`src/rtl/traffic_pkg.sv`:
```
// traffic_pkg
// Shared constants for the traffic light timer and the light-sequencing FSM:
//   - 2-bit interval select encodings (used by timeParameter and progSelect)
//   - power-up interval values in seconds
//   - helper that maps a programmed interval of 0 to 1
package traffic_pkg;

    localparam logic [1:0] BASE_SELECT = 2'b00;
    localparam logic [1:0] EXT_SELECT  = 2'b01;
    localparam logic [1:0] YEL_SELECT  = 2'b10;
    localparam logic [1:0] NO_SELECT   = 2'b11;

    localparam int DEF_BASE_S = 6;
    localparam int DEF_EXT_S  = 3;
    localparam int DEF_YEL_S  = 2;

    // A zero interval would expire without ever counting, so it is stored as 1 s.
    function automatic logic [3:0] clamp_interval(input logic [3:0] value);
        return (value == 4'd0) ? 4'd1 : value;
    endfunction

endpackage

```
`src/rtl/tick_divider.sv`:
```
// tick_divider
// Prescaler producing a one-second tick from clk.
//   clk    : system clock, rising edge
//   reset  : asynchronous active-high reset, counter to 0
//   clear  : synchronous clear, counter to 0 (has priority over enable)
//   enable : count 0..CLK_DIV-1 while high, hold while low
//   tick   : high in the cycle the counter equals CLK_DIV-1 while enabled
module tick_divider #(
    parameter int CLK_DIV = 100000000
) (
    input  logic clk,
    input  logic reset,
    input  logic clear,
    input  logic enable,
    output logic tick
);

    localparam int CW = $clog2(CLK_DIV);
    localparam logic [CW-1:0] LAST = CW'(CLK_DIV - 1);

    logic [CW-1:0] cnt_q, cnt_d;

    always_comb begin
        cnt_d = cnt_q;
        if (clear) begin
            cnt_d = '0;
        end else if (enable) begin
            cnt_d = (cnt_q == LAST) ? '0 : cnt_q + CW'(1);
        end
    end

    always_ff @(posedge clk or posedge reset) begin
        if (reset) begin
            cnt_q <= '0;
        end else begin
            cnt_q <= cnt_d;
        end
    end

    assign tick = enable && (cnt_q == LAST);

endmodule

```
`src/rtl/traffic_timer.sv`:
```
// traffic_timer
// Interval timer for the traffic light sequencer. Holds three programmable
// interval registers (base, extended, yellow) and counts the selected one
// down in whole seconds.
//   clk           : system clock, rising edge
//   reset         : asynchronous active-high reset
//   startTimer    : pulse, loads the selected interval and (re)starts counting
//   timeParameter : interval select for the load (11 selects base)
//   reprogram     : pulse, writes progValue into the register chosen by progSelect
//   progSelect    : register to write (11 = no write)
//   progValue     : new interval in seconds (0 is stored as 1)
//   expired       : one-cycle pulse at the end of a countdown
//   running       : high while counting
//   secondsLeft   : current counter value
module traffic_timer
    import traffic_pkg::*;
#(
    parameter int CLK_DIV      = 100000000,
    parameter int BASE_DEFAULT = DEF_BASE_S,
    parameter int EXT_DEFAULT  = DEF_EXT_S,
    parameter int YEL_DEFAULT  = DEF_YEL_S
) (
    input  logic       clk,
    input  logic       reset,
    input  logic       startTimer,
    input  logic [1:0] timeParameter,
    input  logic       reprogram,
    input  logic [1:0] progSelect,
    input  logic [3:0] progValue,
    output logic       expired,
    output logic       running,
    output logic [3:0] secondsLeft
);

    logic [3:0] base_q, base_d;
    logic [3:0] ext_q, ext_d;
    logic [3:0] yel_q, yel_d;
    logic [3:0] count_q, count_d;
    logic       running_q, running_d;
    logic       expired_q, expired_d;
    logic [3:0] load_val;
    logic       tick;

    // startTimer clears the prescaler so a restart always gets a full first second.
    tick_divider #(
        .CLK_DIV (CLK_DIV)
    ) u_tick_divider (
        .clk    (clk),
        .reset  (reset),
        .clear  (startTimer),
        .enable (running_q),
        .tick   (tick)
    );

    // Register file write; the load below reads the _q values, so a write and a
    // start in the same cycle load the old interval.
    always_comb begin
        base_d = base_q;
        ext_d  = ext_q;
        yel_d  = yel_q;
        if (reprogram) begin
            case (progSelect)
                BASE_SELECT: base_d = clamp_interval(progValue);
                EXT_SELECT:  ext_d  = clamp_interval(progValue);
                YEL_SELECT:  yel_d  = clamp_interval(progValue);
                default:     ;
            endcase
        end
    end

    always_comb begin
        case (timeParameter)
            EXT_SELECT: load_val = ext_q;
            YEL_SELECT: load_val = yel_q;
            default:    load_val = base_q;
        endcase
    end

    // Countdown. A start overrides a coincident tick, which is what suppresses
    // the expired pulse of an aborted interval.
    always_comb begin
        count_d   = count_q;
        running_d = running_q;
        expired_d = 1'b0;
        if (startTimer) begin
            count_d   = load_val;
            running_d = 1'b1;
        end else if (running_q && tick) begin
            if (count_q <= 4'd1) begin
                count_d   = 4'd0;
                running_d = 1'b0;
                expired_d = 1'b1;
            end else begin
                count_d = count_q - 4'd1;
            end
        end
    end

    always_ff @(posedge clk or posedge reset) begin
        if (reset) begin
            base_q    <= 4'(BASE_DEFAULT);
            ext_q     <= 4'(EXT_DEFAULT);
            yel_q     <= 4'(YEL_DEFAULT);
            count_q   <= 4'd0;
            running_q <= 1'b0;
            expired_q <= 1'b0;
        end else begin
            base_q    <= base_d;
            ext_q     <= ext_d;
            yel_q     <= yel_d;
            count_q   <= count_d;
            running_q <= running_d;
            expired_q <= expired_d;
        end
    end

    assign expired     = expired_q;
    assign running     = running_q;
    assign secondsLeft = count_q;

endmodule

```
`config.mk`:
```
export PLATFORM = asap7
export DESIGN_NAME = traffic_timer
export DESIGN_NICKNAME = d
export VERILOG_FILES = /design/src/rtl/traffic_pkg.sv /design/src/rtl/tick_divider.sv /design/src/rtl/traffic_timer.sv
export SDC_FILE = /design/constraint.sdc
export NUM_CORES = 1
export LEC_CHECK = 0
export BUFFER_PORTS_ARGS = -buffer_cell BUFx2_ASAP7_75t_R
export CORE_ASPECT_RATIO = 2
export CORE_MARGIN = 1
export CORE_UTILIZATION = 45
export CORNER = BC
export CTS_CLUSTER_DIAMETER = 15
export DETAILED_ROUTE_END_ITERATION = 7
export SLEW_MARGIN = 40
export SYNTH_ARGS = -nofsm -noshare
export SYNTH_HDL_FRONTEND = slang
export SYNTH_SLANG_ARGS = --single-unit
```
`constraint.sdc`:
```
# times in ps, capacitances in fF
create_clock -name clk -period 410 [get_ports clk]
set_input_delay 123 -clock clk [delete_from_list [all_inputs] [get_ports clk]]
set_output_delay 123 -clock clk [all_outputs]
set_load 5 [all_outputs]
```
Word level (Yosys, flattened, before mapping)

Index checks and enable logic that the tools add are counted.

Output and inout port bits: 6
Memory bits (writable): 0
Register bits after elaboration: 45
Bits in read-only memories: 0
Memories kept: 0
Latch bits: 0
Logic and storage cells: 40

Eq/ne operators: 5
$add $sub $neg: 2
Order comparisons: 1
Multipliers: 0
Div/mod/pow operators: 0
Bitwise logic cells: 0
Mux-type cells: 14
Shift-type cells: 0
Reductions and logical operators: 11

Operator list:

| operator                                             | count |
|---|---|
| two-way mux 27 bit                                   | 3 |
| adder 27 x 1 -> 27 bit (second input constant)       | 1 |
| equality test 27 bit (second input constant)         | 1 |
| two-way mux 4 bit                                    | 4 |
| case mux 4 bit (2 select lines)                      | 1 |
| AND reduction 2 bit                                  | 4 |
| two-way mux 1 bit                                    | 6 |
| nonzero test 2 bit                                   | 3 |
| equality test 2 x 1 -> 1 bit (second input constant) | 2 |
| equality test 2 bit (second input constant)          | 2 |
| <= comparator 4 x 1 -> 1 bit (second input constant) | 1 |
| logical NOT 4 bit                                    | 1 |
| subtractor 4 x 1 -> 4 bit (second input constant)    | 1 |
| logical AND 1 bit                                    | 2 |
| logical NOT 2 bit                                    | 1 |

Logic depth before layout (Yosys ltp)

Gate-level depths: netlist (run 1).

Depth after elaboration: 5
Mapped depth: 7
Depth with buffers taken out: 5

By module

A second synthesis (run 1) with hierarchy kept.

Cell total of the unflattened synthesis: 253
Area total of the unflattened synthesis: 36.640 um^2

Modules (own cells, without submodules):

| module        | times used | cells each | area each (um^2) |
|---|---|---|---|
| tick_divider  | 1          | 147        | 21.972 |
| traffic_timer | 1          | 106        | 14.667 |

Least setup slack after synthesis (run 1)

No wires, ideal clock.

Path type: input to register
From: in startTimer
To: reg u_tick_divider.cnt_q[22]
Buffers on the path: 1
Slack: 141.4 ps
Arrival: 253.6 ps
Setup time: 15.0 ps
Stages on the path: 6
Required time: 395.0 ps
Cell sequence: BUFx2 INVx2 AO211x2 OR4x1 OAI21x1 AND4x1

Word-level cells in the longest chain between the ends: 1

RTL lines:

| element                                                         | line                | source |
|---|---|---|
| from (decl)                                                     | traffic_timer.sv:25 | `input logic startTimer,` |
| two-way mux 27 bit / nonzero test 2 bit (equally long branches) | n/a                 |  |
| to (signal assigned)                                            | tick_divider.sv:36  | `cnt_q <= cnt_d;` |
| to (decl)                                                       | tick_divider.sv:21  | `logic [CW-1:0] cnt_q, cnt_d;` |

Parallel ways exist; a longest one is shown, timed or not.
A chain may end at the register's enable or synchronous reset.

Worst setup path in the final report (run 1)

From: reg running_q (netlist: running)
To: out running

RTL lines:

| element                | line                 | source |
|---|---|---|
| from (decl)            | traffic_timer.sv:39  | `logic running_q, running_d;` |
| from (signal assigned) | traffic_timer.sv:112 | `running_q <= running_d;` |
| to (decl)              | traffic_timer.sv:31  | `output logic running,` |

No word-level cell between the ends.

==> results of run 1 <==
[placed cells by master (no fill, tap or decap), types with 2 or more instances in the layout]
cell type	synthesis	layout
BUFx2	8	18
NOR2x1	16	16
OAI21x1	8	8
AND4x1	6	6
AND5x1	2	2
AO221x1	2	2
OA21x2	14	14
TIEHIx1	1	45
OA211x2	2	2
OR3x1	22	22
XNOR2x1	4	4
AO21x1	5	5
DFFASRHQNx1	45	45
OR4x1	13	13
AND3x1	13	13
AOI21x1	3	3
OR2x2	5	5
OR5x1	6	6
INVx1	18	18
BUFx4	0	5
NAND2x1	21	21
XNOR2x2	5	5
XOR2x2	7	7
NOR3x1	2	2
AND2x2	10	10
[cells by family (layout without fill, tap and decap cells)]
group / count (synthesis) / count (layout)
compound gates: 39 / 39
xor+xnor: 16 / 16
buf+inv: 30 / 45
flops: 45 / 45
other cells: 1 / 45
simple gates: 118 / 118
[critical path, stage by stage (launching register included)]
cell         delay, ps
DFFASRHQNx1         78
INVx1               15
BUFx2               22
[worst min path at each step]
stage                           from                     to  cells past startpoint
2_1_floorplan  base_q[2]$_DFFE_PP1P_  base_q[2]$_DFFE_PP1P_                      2
3_3_place_gp    ext_q[2]$_DFFE_PP0P_   ext_q[2]$_DFFE_PP0P_                      2
3_5_place_dp    yel_q[3]$_DFFE_PP0P_   yel_q[3]$_DFFE_PP0P_                      2
4_1_cts         yel_q[3]$_DFFE_PP0P_   yel_q[3]$_DFFE_PP0P_                      2
5_1_grt         ext_q[2]$_DFFE_PP0P_   ext_q[2]$_DFFE_PP0P_                      2
6_report        ext_q[2]$_DFFE_PP0P_   ext_q[2]$_DFFE_PP0P_                      2
[area by class of cell]
class	count	area [um2]	area share
inverters	19	0.846	0.0196
well taps	94	2.74	0.0636
repair buffers	19	1.47	0.0342
tie cells	45	1.97	0.0457
clock buffers	7	0.758	0.0176
multi-input cells	173	18.3	0.424
flip-flops and latches	45	17.1	0.396
[metal layers]
layer,GRT usage,wire [um],part of all wire,up-vias
M7,0,0,0,-
M6,0,0,0,0
M5,0.0260,20,0.029,0
M4,0.0184,30,0.043,20
M3,0.183,437,0.63,87
M2,0.127,211,0.30,1360
M1,-,-,-,930
[power by group through the flow]
| stage | registers (mW) | clock network [mW] | logic [mW] |
|---|---|---|---|
| 2_1_floorplan | 0.141 | 0 | 0.0520 |
| 3_3_place_gp | 0.143 | 0 | 0.0621 |
| 3_5_place_dp | 0.143 | 0 | 0.0622 |
| 4_1_cts | 0.140 | 0.0972 | 0.0624 |
| 5_1_grt | 0.140 | 0.101 | 0.0654 |
| 6_report | 0.140 | 0.0957 | 0.0622 |
[sequential cells by signal, indices dropped and copies added, names as in the netlist]
register / count
secondsLeft: 4
yel_q: 4
expired: 1
ext_q: 4
u_tick_divider.cnt_q: 27
base_q: 4
running: 1
==> impl_metrics.csv, run 1 <==
group,metric,value,unit
grt,grt_pass1_wl,1.15,mm
floorplanning,die_h,14.8,um
yosys,synth_xor_xnor_area_share,0.0706,
yosys,synth_compound_area_frac,0.122,
cts,cts_root_buffer,"BUFx4",
critical_path,reg2reg_depth,5,
timing,finalHoldViolations,0,
grt,overflow,0,
timing,finalSetupViolations,0,
place,post-place-cells,395,
floorplanning,die_area,125,um2
drt,drt_first_pass_iters,4,
drt,drt-initial-drc-count,26,
final_layout,nFillCells,488,
cts,numCtsBuffers,5,
floorplanning,die_x,8.42,um
cts,cts_max_level,2,
yosys,syn-instance-count,249,
critical_path,worst-r2r-setup-slack,152,ps
critical_path,r2r_end,"secondsLeft[1]$_DFFE_PP0P_",
yosys,yosysMostFrequentCell,"DFFASRHQNx1",
yosys,synthTopCellsByCount,"DFFASRHQNx1, OR3x1, NAND2x1, INVx1, NOR2x1",
timing,fin_skew,3.60,ps
drt,vias_per_cell,5.96,
yosys,synth_comb_area_leader,"simple AND/OR/NAND/NOR gates",
power,ir_drop,1.47,mV
critical_path,cp-endpoint,"running",
yosys,synth_area,37.2,um2
place,place_ws,136,ps
drt,drcViolationCount,0,
drt,via_count,2397,
power,sw_frac_of_total,0.329,
drt,post_drt_wl_per_cell,1.74,um
drt,drtAntennaViolNets,0,
yosys,synth-adder-area-share,0,
power,p_clk_frac,0.322,
power,p_leak,19.0,nW
yosys,ys_warn_count,1,
cts,cts_buffer_depth,2,
critical_path,cp-end-kind,"output pin",
cts,post_cts_resized,0,
yosys,synth-simple-area-share,0.299,
place,gp_congestion,0.533,
cts,insertion_delay,44,ps
critical_path,start_kind,"flop",
floorplanning,row_count,47,
yosys,syn_avg_cell_area,0.149,um2
critical_path,regToRegStartpoint,"u_tick_divider.cnt_q[2]$_DFFE_PP0P_",
timing,fin_crit,282,ps
timing,setup_tns,0,ps
timing,fmax,3.55,GHz
yosys,netlist.area_leader.share,0.459,
critical_path,worstSetupPathType,"flop to output pin",
cts,cts.clk_slew.worst_paths,19,ps
critical_path,crit_fanout,13,
final_layout,area_growth,16.1,%
timing,worst_pin_slew,166,ps
timing,maxSlewHeadroom,0.481,
grt,grt_pass1_vias,2358,
power,p_sw,97.8,uW
timing,rsz0062_at_grt,"false",
grt,grt_usage,0.0745,
yosys,yosysUniqueCellTypes,35,
timing,worst_slack,128,ps
yosys,synth_seq_cells,45,
floorplanning,start_util,0.459,
yosys,yosysSeqAreaShare,0.459,
cts,cts_hold_buf,0,
job,max_cap_viol_count,0,
power,seq_power_share,0.469,
yosys,yosysTopAreaCell,"DFFASRHQNx1",
power,p_comb_frac,0.209,
drt,wl,699,um
timing,whs,48.4,ps
status,run_status,"finished clean",
critical_path,required,287,ps
place,post_dp_cell_area,42.4,um2
timing,final_max_slew_viol_count,0,
yosys,synth-async-reset-ratio,1.00,
cts,cts_setup_buffers,0,
yosys,ys.flop_type,"DFFASRHQNx1",
grt,grt_start_max_net_pins,28,
power,total_power,297,uW
cts,clkSinkCount,45,
critical_path,crit_arrival,159,ps
power,internal-power,200,uW
cts,cts_tree,"built",
place,hpwl,537,um
worst_hold_path,hp-class,"flop to flop",
final_layout,final_util,0.533,
power,p_per_area,6900,nW/um2
floorplanning,ios,18,
final_layout,diodes,0,
critical_path,crit_path_start,"running$_DFFE_PP0P_",
final_layout,stdcell_count,402,
place,io_buffers,17,
final_layout,nets,320,
yosys,yosys-top-cells-area,"DFFASRHQNx1, OR3x1, NAND2x1, OA21x2, NOR2x1",
floorplanning,core,80.9,um2
final_layout,final_cell_area,43.1,um2
final_layout,drive_gt1_frac,0.244,
timing,min_period_over_period,0.687,
(Power assumes the default switching activity.)
==> run 2, diff against run 1 <==
Settings changed: ABC_AREA from default to 1.
Clock period 410 ps to 295 ps, I/O delays scaled along.
==> run 2 against run 1 <==
Die area rose by 21%. Via count rose by 25%. Sequential cell count did not move. Count of clock-buffer cells in the layout did not move. Utilization fell by 1.1 points. Critical endpoint unchanged.
==> impl_metrics.csv, run 2 <==
group,metric,value,unit
place,gp_congestion,0.536,
final_layout,drive_gt1_frac,0.144,
power,seq_power_share,0.404,
status,run_status,"finished clean",
critical_path,reg2reg_depth,8,
yosys,yosysSeqAreaShare,0.366,
yosys,yosys-top-cells-area,"DFFASRHQNx1, NOR2x1, NAND2x1, OAI21x1, NAND3x1",
cts,clkSinkCount,45,
critical_path,worstSetupPathType,"flop to output pin",
critical_path,crit_arrival,161,ps
timing,rsz0062_at_grt,"false",
cts,cts_hold_buf,0,
place,place_ws,39.7,ps
grt,grt_usage,0.0700,
grt,grt_pass1_wl,1.35,mm
timing,min_period_over_period,0.846,
power,p_comb_frac,0.328,
timing,worst_pin_slew,91.6,ps
job,max_cap_viol_count,0,
timing,final_max_slew_viol_count,0,
critical_path,crit_chain,"BUFx3 > INVx1 > BUFx2",
drt,wl,822,um
power,ir_drop,3.42,mV
drt,drcViolationCount,0,
grt,grt_start_max_net_pins,34,
drt,drtAntennaViolNets,0,
yosys,syn_avg_cell_area,0.129,um2
critical_path,worst-r2r-setup-slack,67,ps
power,p_leak,23.4,nW
timing,finalHoldViolations,0,
power,p_clk_frac,0.267,
final_layout,final_common_cell,"NOR2x1",
grt,globalRoutem4Util,0.0107,
cts,insertion_delay,43,ps
yosys,synth_compound_area_frac,0.132,
power,internal-power,306,uW
final_layout,nets,435,
cts,cts_root_buffer,"BUFx4",
worst_hold_path,hp-class,"flop to flop",
critical_path,crit_slowest_cell,"DFFASRHQNx1",
place,io_buffers,17,
timing,setup_tns,0,ps
drt,post_drt_wl_per_cell,1.55,um
yosys,synthTopCellsByCount,"NOR2x1, NAND2x1, DFFASRHQNx1, INVx1, OAI21x1",
yosys,synth-async-reset-ratio,1.00,
grt,overflow,0,
yosys,netlist.area_leader.share,0.366,
cts,post_cts_resized,0,
critical_path,crit_path_max_incr_delay,54,ps
worst_hold_path,hold_end,"u_tick_divider.cnt_q[3]$_DFFE_PP0P_",
yosys,synth_comb_area_leader,"simple AND/OR/NAND/NOR gates",
yosys,yosysUniqueCellTypes,29,
timing,finalSetupViolations,0,
yosys,ys_warn_count,1,
critical_path,regToRegStartpoint,"u_tick_divider.cnt_q[0]$_DFFE_PP0P_",
cts,cts_setup_buffers,0,
yosys,yosysTopAreaCell,"DFFASRHQNx1",
floorplanning,start_util,0.457,
power,p_sw,209,uW
power,p_per_area,9680,nW/um2
drt,drt-initial-drc-count,22,
yosys,synth_area,46.6,um2
yosys,synth_seq_cells,45,
grt,use_m2,0.150,
timing,worst_slack,45.5,ps
place,hpwl,653,um
cts,cts_tree,"built",
final_layout,nFillCells,595,
critical_path,r2r_end,"u_tick_divider.cnt_q[20]$_DFFE_PP0P_",
drt,via_count,2998,
cts,cts_buffer_depth,2,
final_layout,diodes,0,
timing,fin_crit,250,ps
floorplanning,die_x,9.20,um
floorplanning,die_h,16.4,um
timing,fmax,4.01,GHz
final_layout,max_flop_register,"u_tick_divider.cnt_q",
grt,grt_pass1_vias,2965,
power,sw_frac_of_total,0.406,
yosys,ys.flop_type,"DFFASRHQNx1",
yosys,yosysMostFrequentCell,"NOR2x1",
timing,maxSlewHeadroom,0.714,
worst_hold_path,whs_path_depth,1,
grt,m3_usage,0.154,
timing,fin_skew,2.90,ps
yosys,syn-instance-count,361,
power,total_power,516,uW
cts,cts.clk_slew.worst_paths,19,ps
worst_hold_path,min-delay-start,"u_tick_divider.cnt_q[3]$_DFFE_PP0P_",
floorplanning,ios,18,
drt,vias_per_cell,5.66,
final_layout,largest_reg_flops,27,
critical_path,required,207,ps
cts,numCtsBuffers,5,
critical_path,start_kind,"flop",
drt,drt_first_pass_iters,3,
floorplanning,die_area,151,um2
yosys,synth-simple-area-share,0.410,
critical_path,cp-end-kind,"output pin",
critical_path,crit_fanout,10,
floorplanning,core,102,um2
yosys,synth-adder-area-share,0,
grt,grt_busiest_layer,"M3",
yosys,synth_xor_xnor_area_share,0.0241,
cts,cts_max_level,2,
final_layout,final_cell_mix,"NOR2x1, NAND2x1, DFFASRHQNx1, TIEHIx1, INVx1",
final_layout,area_growth,14.2,%
floorplanning,row_count,53,
[run 2: critical path, delay by kind of cell, from the launching register on]
kind                   cells  cell delay, ps
buffers and inverters      3              61
DFF                        1              54
[run 2: logic make-up (layout without fill, tap and decap cells)]
| logic type | count (synthesis) | count (layout) |
|---|---|---|
| simple gates | 192 | 192 |
| flops | 45 | 45 |
| other cells | 1 | 45 |
| buf+inv | 59 | 78 |
| compound gates | 57 | 57 |
| xor+xnor | 7 | 7 |
[run 2: area by class of cell]
type | instances | area, um2 | area share
Clock buffer | 7 | 0.758 | 0.0142
Clock inverter | 1 | 0.0729 | 0.00137
Inverter | 47 | 2.11 | 0.0397
Multi-Input combinational cell | 256 | 26.4 | 0.496
Sequential cell | 45 | 17.1 | 0.320
Tap cell | 106 | 3.09 | 0.0580
Tie cell | 45 | 1.97 | 0.0370
Timing Repair Buffer | 23 | 1.76 | 0.0331
[run 2: worst max-delay path by stage]
stage	from	end	slack, ps
final	running$_DFFE_PP0P_	running	45
after global routing	running$_DFFE_PP0P_	running	40
after CTS	running$_DFFE_PP0P_	running	45
after detailed placement	startTimer	u_tick_divider.cnt_q[14]$_DFFE_PP0P_	40
after global placement	startTimer	u_tick_divider.cnt_q[14]$_DFFE_PP0P_	40
after floorplan	startTimer	u_tick_divider.cnt_q[14]$_DFFE_PP0P_	75
[run 2: routing by layer]
layer	routed length, um	part of all wire	vias up
M1	-	-	1216
M2	319	0.39	1666
M3	440	0.54	98
M4	40	0.049	18
M5	21	0.026	0
M6	0	0	0
M7	0	0	-
[run 2: power by group through the flow]
stage               Combinational (mW)  Sequential (mW)  Clock (mW)
finish                           0.169            0.209       0.138
global route                     0.178            0.210       0.146
CTS                              0.170            0.209       0.140
detailed placement               0.170            0.213           0
global placement                 0.169            0.213           0
floorplan                        0.146            0.208           0
[run 2: stage by stage]
step	hold slack [ps]	util	instances	area [um2]
floorplan	38.5	-	405	48.6
global placement	40.1	0.514	522	52.4
detailed placement	40.8	0.514	522	52.4
CTS	40.9	0.522	530	53.3
global route	42.2	0.522	530	53.3
finish	40.5	0.522	530	53.3
==> run 3, diff against run 2 <==
Settings changed: PLACE_DENSITY from default to 0.66.
Clock period 295 ps to 215 ps, I/O delays scaled along.
==> run 3 against run 2 <==
Non-clock buffer count grew 15. Critical path depth shrank 1. Register-to-register slack lost 55 ps. Utilization grew 1.5 points. Sequential share of layout area shrank 0.88 points. First-iteration DRC count grew 41%. Via count grew 1.8%. Cell count grew 2.8%. Largest power group unchanged. Highest routed layer unchanged.
==> impl_metrics.csv, run 3 (synthesized netlist as in run 2, its figures left out) <==
group,metric,value,unit
status,run_status,"finished clean",
timing,whs,26.1,ps
timing,finalHoldViolations,0,
drt,wl,826,um
grt,grt_start_max_net_pins,34,
grt,grt_pass1_vias,2916,
power,p_per_area,13400,nW/um2
grt,overflow,0,
floorplanning,start_util,0.457,
cts,clkSinkCount,45,
floorplanning,row_count,53,
critical_path,cp-endpoint,"secondsLeft[1]",
place,place_ws,6.46,ps
drt,post_drt_wl_per_cell,1.52,um
timing,fin_skew,3.17,ps
power,p_sw,293,uW
power,ir_drop,5.57,mV
timing,worst_slack,7.96,ps
drt,drtAntennaViolNets,0,
power,internal-power,438,uW
drt,vias_per_cell,5.60,
place,post_dp_cell_area,53.5,um2
critical_path,r2r_end,"u_tick_divider.cnt_q[14]$_DFFE_PP0P_",
grt,grt_pass1_wl,1.39,mm
cts,insertion_delay,44,ps
place,io_buffers,17,
power,seq_power_share,0.382,
final_layout,final_cell_mix,"NOR2x1, NAND2x1, DFFASRHQNx1, TIEHIx1, INVx1",
floorplanning,die_x,9.20,um
final_layout,diodes,0,
cts,cts_buffer_depth,2,
drt,drt-initial-drc-count,31,
final_layout,max_flop_register,"u_tick_divider.cnt_q",
power,sw_frac_of_total,0.401,
drt,wl_m3,426,um
floorplanning,ios,18,
timing,min_period_over_period,0.963,
cts,cts_hold_buf,0,
place,post-place-cells,534,
drt,drcViolationCount,0,
final_layout,nFillCells,572,
critical_path,regToRegStartpoint,"u_tick_divider.cnt_q[2]$_DFFE_PP0P_",
job,max_cap_viol_count,0,
cts,cts.clk_slew.worst_paths,20,ps
critical_path,worst-r2r-setup-slack,11,ps
critical_path,start_kind,"flop",
drt,via_count,3053,
critical_path,reg2reg_depth,7,
drt,wl_m2,337,um
power,total_power,731,uW
final_layout,multi_input_area,26.5,um2
timing,fin_crit,207,ps
critical_path,crit_arrival,143,ps
critical_path,worstSetupPathType,"flop to output pin",
final_layout,final_cell_area,54.8,um2
power,p_comb_frac,0.347,
final_layout,regArea,17.1,um2
timing,worst_pin_slew,56.2,ps
worst_hold_path,hp-class,"input port to async pin",
final_layout,nets,450,
cts,cts_tree,"built",
timing,setup_tns,0,ps
timing,rsz0062_at_grt,"false",
place,hpwl,656,um
critical_path,crit_fanout,5,
grt,grt_usage,0.0722,
cts,cts_root_buffer,"BUFx4",
timing,fmax,4.83,GHz
final_layout,final_util,0.537,
drt,wl_m4,42,um
timing,finalSetupViolations,0,
floorplanning,die_h,16.4,um
power,p_clk_frac,0.271,
final_layout,largest_reg_flops,27,
place,gp_congestion,0.518,
timing,maxSlewHeadroom,0.824,
power,p_leak,25.3,nW
cts,numCtsBuffers,5,
floorplanning,die_area,151,um2
cts,cts_max_level,2,
critical_path,required,151,ps
timing,final_max_slew_viol_count,0,
final_layout,drive_gt1_frac,0.178,
floorplanning,core,102,um2
critical_path,crit_path_start,"secondsLeft[1]$_DFFE_PP0P_",
final_layout,stdcell_count,545,
final_layout,final_common_cell,"NOR2x1",
final_layout,area_growth,17.4,%
drt,drt_first_pass_iters,3,
critical_path,cp-end-kind,"output pin",
## run 3: cell types whose count changed in the layout (fill, tap and decap cells not counted), sizes merged
cell / before / now
INV: 48 / 49
BUF: 30 / 44
## run 3: cell type report
cell class / count / area share
flip-flops and latches: 45 / 0.312
repair buffers: 38 / 0.0572
clock inverters: 2 / 0.00266
inverters: 47 / 0.0389
tie cells: 45 / 0.0359
well taps: 106 / 0.0564
clock buffers: 6 / 0.0136
multi-input cells: 256 / 0.484
## run 3: what timing repair did
| action | CTS | global route |
|---|---|---|
| gates resized for setup | 1 | 1 |
| endpoints found under the setup margin | 1 | 4 |
| setup buffers | 0 | 3 |
## run 3: how the worst min path moves through the flow
stage                     cells after the start  slack [ps]                                start                                   to
after floorplan                               1          38  u_tick_divider.cnt_q[3]$_DFFE_PP0P_  u_tick_divider.cnt_q[3]$_DFFE_PP0P_
after global placement                        1          40  u_tick_divider.cnt_q[3]$_DFFE_PP0P_  u_tick_divider.cnt_q[3]$_DFFE_PP0P_
after detailed placement                      1          40  u_tick_divider.cnt_q[3]$_DFFE_PP0P_  u_tick_divider.cnt_q[3]$_DFFE_PP0P_
after CTS                                     2          26                                reset                base_q[0]$_DFFE_PP0P_
after global routing                          2          25                                reset                 yel_q[0]$_DFFE_PP0P_
final                                         2          26                                reset                 yel_q[0]$_DFFE_PP0P_
## run 3: power groups by stage
stage          registers [mW]  clock network [mW]  logic, mW
2_1_floorplan           0.285                   0      0.201
3_3_place_gp            0.291                   0      0.240
3_5_place_dp            0.291                   0      0.240
4_1_cts                 0.285               0.202      0.241
5_1_grt                 0.281               0.211      0.267
6_report                0.279               0.198      0.254
## run 3: per-layer routing
layer | vias up | track usage | part of all wire
M4 | 16 | 0.0126 | 0.051
M1 | 1246 | - | -
M2 | 1681 | 0.165 | 0.41
M7 | - | 0 | 0
M6 | 0 | 0 | 0
M5 | 0 | 0.0227 | 0.025
M3 | 110 | 0.150 | 0.52
## run 3: worst max-delay path, stage by stage, from the launching register on
cell         delay, ps
DFFASRHQNx1         58
INVx1               18
BUFx2               23
